### config.mk
export PLATFORM = ihp-sg13g2
export DESIGN_NAME = branch_predictor
export DESIGN_NICKNAME = d
export VERILOG_FILES = /design/src/rtl/branch_predictor.sv
export SDC_FILE = /design/constraint.sdc
export NUM_CORES = 2
export LEC_CHECK = 0
export ABC_AREA = 1
export BUFFER_PORTS_ARGS = -buffer_cell sg13g2_buf_1
export CAP_MARGIN = 20
export CORE_ASPECT_RATIO = 0.5
export CORE_UTILIZATION = 55
export CTS_BUF_LIST = sg13g2_buf_8 sg13g2_buf_16
export CTS_CLUSTER_DIAMETER = 200
export DETAILED_ROUTE_END_ITERATION = 16
export PLACE_DENSITY_LB_ADDON = 0.12
export SKIP_CTS_REPAIR_TIMING = 1
export SLEW_MARGIN = 10
export SYNTH_ARGS = -nofsm -noshare
export SYNTH_HDL_FRONTEND = slang
export SYNTH_SLANG_ARGS = --single-unit
### constraint.sdc
create_clock -name clk -period 2.8 [get_ports clk]
set_input_delay 0.28 -clock clk [delete_from_list [all_inputs] [get_ports clk]]
set_output_delay 0.28 -clock clk [all_outputs]
set_load 0.01 [all_outputs]
### src/rtl/branch_predictor.sv
// Direct-mapped BTB with 2-bit direction counters; combinational lookup, update on clk.
// Optional macro BP_JALR_PREDICT_EN enables allocation and taken-prediction of jalr entries.
module branch_predictor #(
  parameter int unsigned ENTRIES = 32
) (
  input  logic        clk,
  input  logic        rst,
  input  logic [31:0] if_pc,
  output logic        predict_taken,
  output logic [31:0] predict_pc,
  output logic        is_conditional_branch,
  output logic        is_jal,
  output logic        is_jalr,
  input  logic        upd_en,
  input  logic [31:0] upd_pc,
  input  logic        upd_is_conditional_branch,
  input  logic        upd_is_jal,
  input  logic        upd_is_jalr,
  input  logic        upd_br_taken,
  input  logic [31:0] upd_br_target
);

  localparam int unsigned IDX = $clog2(ENTRIES);
  localparam int unsigned TW  = 30 - IDX;

`ifdef BP_JALR_PREDICT_EN
  localparam bit JALR_EN = 1'b1;
`else
  localparam bit JALR_EN = 1'b0;
`endif

  typedef enum logic [1:0] {
    BR_COND = 2'd0,
    BR_JAL  = 2'd1,
    BR_JALR = 2'd2
  } br_type_e;

  logic [ENTRIES-1:0] valid_q, valid_d;
  logic [TW-1:0]      tag_q    [ENTRIES];
  logic [31:0]        target_q [ENTRIES];
  logic [1:0]         ctr_q    [ENTRIES];
  br_type_e           type_q   [ENTRIES];

  // Lookup path
  logic [IDX-1:0] lk_idx;
  logic [TW-1:0]  lk_tag;
  logic           lk_hit;

  assign lk_idx = if_pc[IDX+1:2];
  assign lk_tag = if_pc[31:IDX+2];
  assign lk_hit = valid_q[lk_idx] && (tag_q[lk_idx] == lk_tag);

  always_comb begin
    predict_taken         = 1'b0;
    is_conditional_branch = 1'b0;
    is_jal                = 1'b0;
    is_jalr               = 1'b0;
    if (lk_hit) begin
      case (type_q[lk_idx])
        BR_COND: begin
          is_conditional_branch = 1'b1;
          predict_taken         = ctr_q[lk_idx][1];
        end
        BR_JAL: begin
          is_jal        = 1'b1;
          predict_taken = 1'b1;
        end
        BR_JALR: begin
          is_jalr       = JALR_EN;
          predict_taken = JALR_EN;
        end
        default: ;
      endcase
    end
    predict_pc = predict_taken ? target_q[lk_idx] : (if_pc + 32'd4);
  end

  // Update path
  logic [IDX-1:0] up_idx;
  logic [TW-1:0]  up_tag;
  br_type_e       up_type;
  logic           up_type_ok;
  logic           up_hit;
  logic           wr_en;
  logic [31:0]    wr_target;
  logic [1:0]     wr_ctr;

  assign up_idx = upd_pc[IDX+1:2];
  assign up_tag = upd_pc[31:IDX+2];

  always_comb begin
    up_type    = BR_COND;
    up_type_ok = 1'b0;
    if (upd_is_conditional_branch) begin
      up_type_ok = 1'b1;
    end else if (upd_is_jal) begin
      up_type    = BR_JAL;
      up_type_ok = 1'b1;
    end else if (upd_is_jalr && JALR_EN) begin
      up_type    = BR_JALR;
      up_type_ok = 1'b1;
    end
  end

  // A type mismatch on a tag hit counts as a miss, so it re-allocates when taken.
  assign up_hit = valid_q[up_idx] && (tag_q[up_idx] == up_tag) && (type_q[up_idx] == up_type);

  always_comb begin
    wr_en     = 1'b0;
    wr_target = target_q[up_idx];
    wr_ctr    = ctr_q[up_idx];
    valid_d   = valid_q;
    if (upd_en && up_type_ok) begin
      if (up_hit) begin
        wr_en = 1'b1;
        if (upd_br_taken) wr_target = upd_br_target;
        if (up_type == BR_COND) begin
          if (upd_br_taken) begin
            if (ctr_q[up_idx] != 2'd3) wr_ctr = ctr_q[up_idx] + 2'd1;
          end else begin
            if (ctr_q[up_idx] != 2'd0) wr_ctr = ctr_q[up_idx] - 2'd1;
          end
        end else begin
          wr_ctr = 2'd3;
        end
      end else if (upd_br_taken) begin
        wr_en           = 1'b1;
        valid_d[up_idx] = 1'b1;
        wr_target       = upd_br_target;
        wr_ctr          = (up_type == BR_COND) ? 2'd2 : 2'd3;
      end
    end
  end

  always_ff @(posedge clk) begin
    if (rst) begin
      valid_q <= '0;
    end else begin
      valid_q <= valid_d;
      if (wr_en) begin
        tag_q[up_idx]    <= up_tag;
        target_q[up_idx] <= wr_target;
        ctr_q[up_idx]    <= wr_ctr;
        type_q[up_idx]   <= up_type;
      end
    end
  end

  logic unused_bits;
  assign unused_bits = ^{upd_pc[1:0], upd_is_jalr};

endmodule

### Word-level counts from Yosys, hierarchy flattened

Memory sizes are Yosys's and may differ from the RTL's.
Cells that the tools add are included.

* flip-flop bits (word level): 32
* bits in writable memories: 1920
* input port bits: 103
* output and inout port bits: 36
* memories: 4

* add/sub/neg operators: 3
* order comparisons: 3
* equal/unequal tests: 7
* muxes and demuxes: 33
* bitwise gates (word level): 2
* reduce and logical (&&, ||, !) cells: 10

Memory list
* target_q: depth 32, width 32, read ports 1, clocked after Yosys merged registers in 0, wr ports 1, line 40 `logic [31:0] target_q [ENTRIES];`
* tag_q: depth 32, width 25, read ports 2, clocked after Yosys merged registers in 0, wr ports 1, line 39 `logic [TW-1:0] tag_q [ENTRIES];`
* ctr_q: depth 32, width 2, read ports 2, clocked after Yosys merged registers in 0, wr ports 1, line 41 `logic [1:0] ctr_q [ENTRIES];`
* type_q: depth 32, width 1, read ports 2, clocked after Yosys merged registers in 0, wr ports 1, line 42 `br_type_e type_q [ENTRIES];`

Operator list (count)
* 32-bit two-way mux: 3
* 25-bit == test: 2
* 32-bit by 3-bit adder with 32-bit output, second input constant: 1
* 32-bit OR: 1
* 1-bit two-way mux: 19
* 2-bit two-way mux: 7
* 5-bit by 6-bit < comparator with 1-bit output, second input constant: 2
* 1-bit binary-select mux with 5-bit select: 2
* 3-bit AND reduction: 2
* 1-bit demux with 5-bit select: 1
* 5-bit by 1-bit >= comparator with 1-bit output, second input constant: 1
* 1-bit logical AND: 5
* 2-bit zero test: 2
* 2-bit != test, second input constant: 2
* 2-bit by 1-bit adder with 2-bit output, second input constant: 1
* 2-bit by 1-bit == test with 1-bit output, second input constant: 1
* 2-bit == test: 1
* 1-bit one-hot mux with 2 select lines: 1
* 2-bit nonzero test: 1
* 2-bit by 1-bit subtractor with 2-bit output, second input constant: 1
* 1-bit != test, second input constant: 1
* 1-bit NOT: 1

### Longest topological paths before layout

* depth in word-level cells: 10
* depth in mapped cells: 30
* mapped depth without buffers: 22

### Least setup slack after synthesis

OpenSTA, ideal clock, no wires.

* path kind: input-to-reg
* start: input port upd_pc[2]
* end: memory tag_q[0][4] (netlist name)
* library setup time: 117 ps
* data arrival time: 2236 ps
* setup slack: 447 ps
* cell stages on the path: 29
* buffers on the path: 11
* path through: buf_4 -> nand2_2 -> buf_8 -> inv_2 -> buf_8 -> buf_16 -> buf_16 -> buf_8 -> a22oi_1 -> a21oi_1 -> nor2_1 -> nand2_1 -> nor2_2 -> xor2_1 -> nand2_1 -> nor2_1 -> nand2_1 -> nor2_1 -> nand3_1 -> nand2_2 -> buf_8 -> nand2_2 -> buf_8 -> buf_8 -> nor2b_2 -> buf_8 -> buf_16 -> nand2_1 -> nand2_1

* longest elaborated chain between the ends: 9
* elaborated cells between the ends (all ways): 13
* those cells by class: eq/ne: 2; mux: 7; reduce/logical: 2; memory: 2

Ends and longest elaborated chain
* from (decl): line 15 `input logic [31:0] upd_pc,`
* memory 32 x 25 bit or 1-bit binary-select mux with 5-bit select (tied branches)
* 25-bit == test or 1-bit two-way mux (tied branches): line 106 `assign up_hit = valid_q[up_idx] && (tag_q[up_idx] == up_tag) && (type_q[up_idx] == up_type);`
* 1-bit logical AND (2 in a row): line 106
* 1-bit two-way mux: line 114 `if (up_hit) begin`
* 1-bit two-way mux: line 113 `if (upd_en && up_type_ok) begin`
* 1-bit two-way mux: line 140 `if (wr_en) begin`
* 1-bit two-way mux: line 136 `if (rst) begin`
* 1-bit two-way mux (implied by the code): line 141 `tag_q[up_idx] <= up_tag;`
* to (decl): line 39

Several ways; a longest one is shown, not always the timed one. The select of a mux whose other input is x is not followed.

### Worst setup path after layout

* start: input port if_pc[2]
* end: output port predict_pc[20]

* longest elaborated chain between the ends: 5
* elaborated cells between the ends (all ways): 14
* those cells by class: add/sub: 1; eq/ne: 2; mux: 5; reduce/logical: 2; memory: 4

Ends and longest elaborated chain
* from (decl): line 8 `input logic [31:0] if_pc,`
* memory 32 x 25 bit (tied with other cells)
* 25-bit == test (tied with other cells): line 51 `assign lk_hit = valid_q[lk_idx] && (tag_q[lk_idx] == lk_tag);`
* 1-bit logical AND or 1-bit one-hot mux with 2 select lines (tied branches): line 51, 59
* 1-bit two-way mux: line 58 `if (lk_hit) begin`
* 32-bit two-way mux *: line 75 `predict_pc = predict_taken ? target_q[lk_idx] : (if_pc + 32'd4);`
* to (decl): line 10 `output logic [31:0] predict_pc,`

Mark *: on every way between the ends. The rest lies on a longest branch, timed or not. The select of a mux whose other input is x is not followed.

==> results by group <==
Place
  – Area after DPL: 0.2203 mm^2
  – Placer congestion estimate: 0.6089
  – DP Worst Slack: -1.257 ns
  – Post-Place Cells: 16,150
  – Final HPWL DP: 465,800 um
  – I/O Buffers: 134

Worst setup path
  – CP top delay family: buffers and inverters
  – Slowest CP cell: nand3_1
  – Crit end category: output port
  – Critical Path Max Stage Delay: between 0.2 and 0.25 ns
  – CP Data Required Time: approximately 2.5 ns
  – Crit-path most repeated cell: nand2_1
  – Critical path arrival: approximately 2.9 ns
  – Path type of the worst setup path: primary input to output port
  – CP startpoint kind: primary input
  – Critical path peak fanout: 8
  – Buf/Inv on CP: 10

Logic synthesis
  – Post-synth top area share: 50.10%
  – Post-synthesis sequential area ratio: 50.10%
  – Mean cell area of the mapped netlist: about 15 um^2
  – Synth area leaders: dfrbpq_1 50%, nand2_1 18%, o21ai_1 5.7%
  – Dominant cell type by area after synthesis: dfrbpq_1
  – Synth Instances: 12,760
  – #FFs+latches synth: 1,952
  – Netlist cell types: 35
  – Post-synthesis cell area: 0.1909 mm^2
  – Synth warnings: 1
  – Most common flop cell mapped by yosys: dfrbpq_1

Die
  – # Taps: 0
  – Chip width: slightly below 900 um
  – Initial core utilization: 55.64%
  – Full die area: 0.3921 mm^2
  – Core Rows: 109
  – # IOs: around 140
  – Die Span Y: 451.6 um
  – CORE AREA: 0.3431 mm^2

STA
  – Endpoints failing setup: 497
  – Fin Hold WS: between 0.1 and 0.15 ns
  – Max-fanout violation count: 0
  – Fin. Hold Viols: 0
  – Period minus WS final: 3.199 ns
  – Pins Over Slew Limit: 0
  – Slew HR: 74.34%
  – Period utilization: 114.2%
  – Worst Skew: approximately 0.015 ns
  – RSZ-0062 raised after global routing: yes
  – Fmax: 312.6 MHz
  – Worst slew pin tran: 0.6434 ns
  – Setup_tns: -22.88 ns
  – Final Worst Setup Slack: -0.3989 ns

GRT
  – GRT Util Overall: 18.83%
  – Vias in the first global route: around 99,000
  – First-pass GRT wire length: 835,400 um
  – Grt total ovfl: 0
  – Number of antenna violations at the first check in global routing: 7
  – Pin count of the biggest net entering global routing: 9

CTS
  – H-tree Lvls: 6
  – Clk sink count: 1,952
  – CTS tree: done
  – Worst-Skew Late Latency: 0.44 ns
  – Clock Tree Root: buf_16
  – CTS max path bufs: 4
  – Cts bufs inserted: between 300 and 400
  – Clk pin slew, worst setup/hold paths: 0.02 ns

Detailed routing
  – Number of DRC markers in iteration 0: 9,742
  – TritonRoute pass-1 iters: 5
  – Routed vias/inst: 6.341
  – DRC viols: 0
  – Wirelength, routed: approximately 600,000 um
  – Routed vias: 104,800
  – DRT antenna net count: 0
  – Drt wl/cell: 36.21 um

Flow run
  – Number of max-cap violations: 0

Layout
  – Nets: approximately 17,000
  – Layout area overhead: 24.16%
  – Share of layout cells above drive strength 1: about a tenth
  – Commonest non-fill, non-tap cell in the layout: nand2_1
  – Design Area, Final: 0.2370 mm^2
  – Commonest cells after routing, fill and taps aside: 4,633 x nand2_1, 1,952 x tiehi, 1,945 x dfrbpq_1
  – Layout Cells excl Fill: 16,530

Outcome
  – Status: complete, but fails checks
  – Failing checks: negative setup slack

Hold path
  – HP Class: primary input to flop

Power and ir drop
  – LEAKAGE: 8199 nW
  – Cell Pwr Density: 307.4 mW/mm^2
  – VDD IR max: about 25 mV
==> final timing paths <==
check / from / to / slack (ns) / cells after the start
min reg2reg: target_q[8][29]$_DFFE_PP_ / target_q[8][29]$_DFFE_PP_ / 0.28 / 2
max: if_pc[2] / predict_pc[20] / -0.40 / 25
max reg2reg: tag_q[14][0]$_DFFE_PP_ / tag_q[29][19]$_DFFE_PP_ / 0.18 / 22
min: upd_br_target[13] / target_q[17][13]$_DFFE_PP_ / 0.12 / 3
==> layout make-up <==
type	instances	area [um^2]
Sequential cell	1952	95640
Antenna cell	5	27.22
Fill cell	16590	106100
Clock buffer	329	14920
Tie cell	1953	14170
Inverter	225	1259
Timing Repair Buffer	2662	32240
Multi-Input combinational cell	9408	78760
==> metrics by stage <==
| step | power, W | util (%) |
|---|---|---|
| 5_1_grt | 0.07410 | 69.08 |
| 2_1_floorplan | 0.04419 | - |
| 4_1_cts | 0.07218 | 68.56 |
| 3_3_place_gp | 0.04625 | 64.21 |
| 6_report | 0.07286 | 69.08 |
| 3_5_place_dp | 0.04640 | 64.21 |
==> cells in the mapped netlist (3+ instances only) <==
cell type  count
a21o_1        42
nor2b_2       30
dfrbpq_1    1952
nand2b_1     776
nor2_2         6
nand3_1      940
inv_2         10
inv_1        214
nand2_1     4664
and2_1         7
xor2_1         6
nand2_2       12
nand4_1       12
nand3b_1       3
nor2b_1       30
nor2_1       305
nor3_2         4
nor4_1         9
buf_2        144
buf_16        50
xnor2_1       29
a21oi_1      511
buf_1        575
mux2_1         6
buf_8        205
a221oi_1      49
buf_4        203
a22oi_1      698
nor3_1        59
o21ai_1     1208
==> registers in the layout, summed over array words and instances (netlist names) <==
register  flops
tag_q       800
target_q   1024
ctr_q        64
type_q       32
valid_q      32
==> per-layer routing <==
layer	wire [um]	GRT usage, %
Metal4	53850	1.947
Metal3	282500	32.82
Metal2	252400	40.40
Metal5	9978	0.7711
==> power by group <==
| group | switching, W | internal (W) |
|---|---|---|
| clock | 0.00925 | 0.0171 |
| sequential | 0.000836 | 0.0402 |
| combinational | 0.00339 | 0.00208 |
| total | 0.0135 | 0.0594 |
==> worst register-to-register path, stage by stage, from the launching register on <==
cell	delay (ns)
dfrbpq_1	0.21
a22oi_1	0.11
nand2_1	0.10
buf_4	0.10
nand2_1	0.07
nand2_1	0.06
nor2_1	0.16
nand2_1	0.12
xnor2_1	0.19
nand2_2	0.09
nor2_1	0.07
nand2_1	0.06
nor2_1	0.06
nand3_1	0.09
buf_4	0.11
nand2_2	0.08
nand2_2	0.10
buf_4	0.13
buf_16	0.09
nor2b_2	0.13
buf_4	0.21
nand2_1	0.09
nand2_1	0.06
==> logic make-up after synthesis <==
| kind of cell | after synthesis | share of synthesized area [%] |
|---|---|---|
| simple gates | 6858 | 27.99 |
| mux | 6 | 0.05703 |
| xor+xnor | 35 | 0.2662 |
| other cells | 2 | 0.007604 |
| flops | 1952 | 50.10 |
| buf+inv | 1402 | 8.790 |
| compound gates | 2509 | 12.80 |
Power figures use the tool's default switching activity.
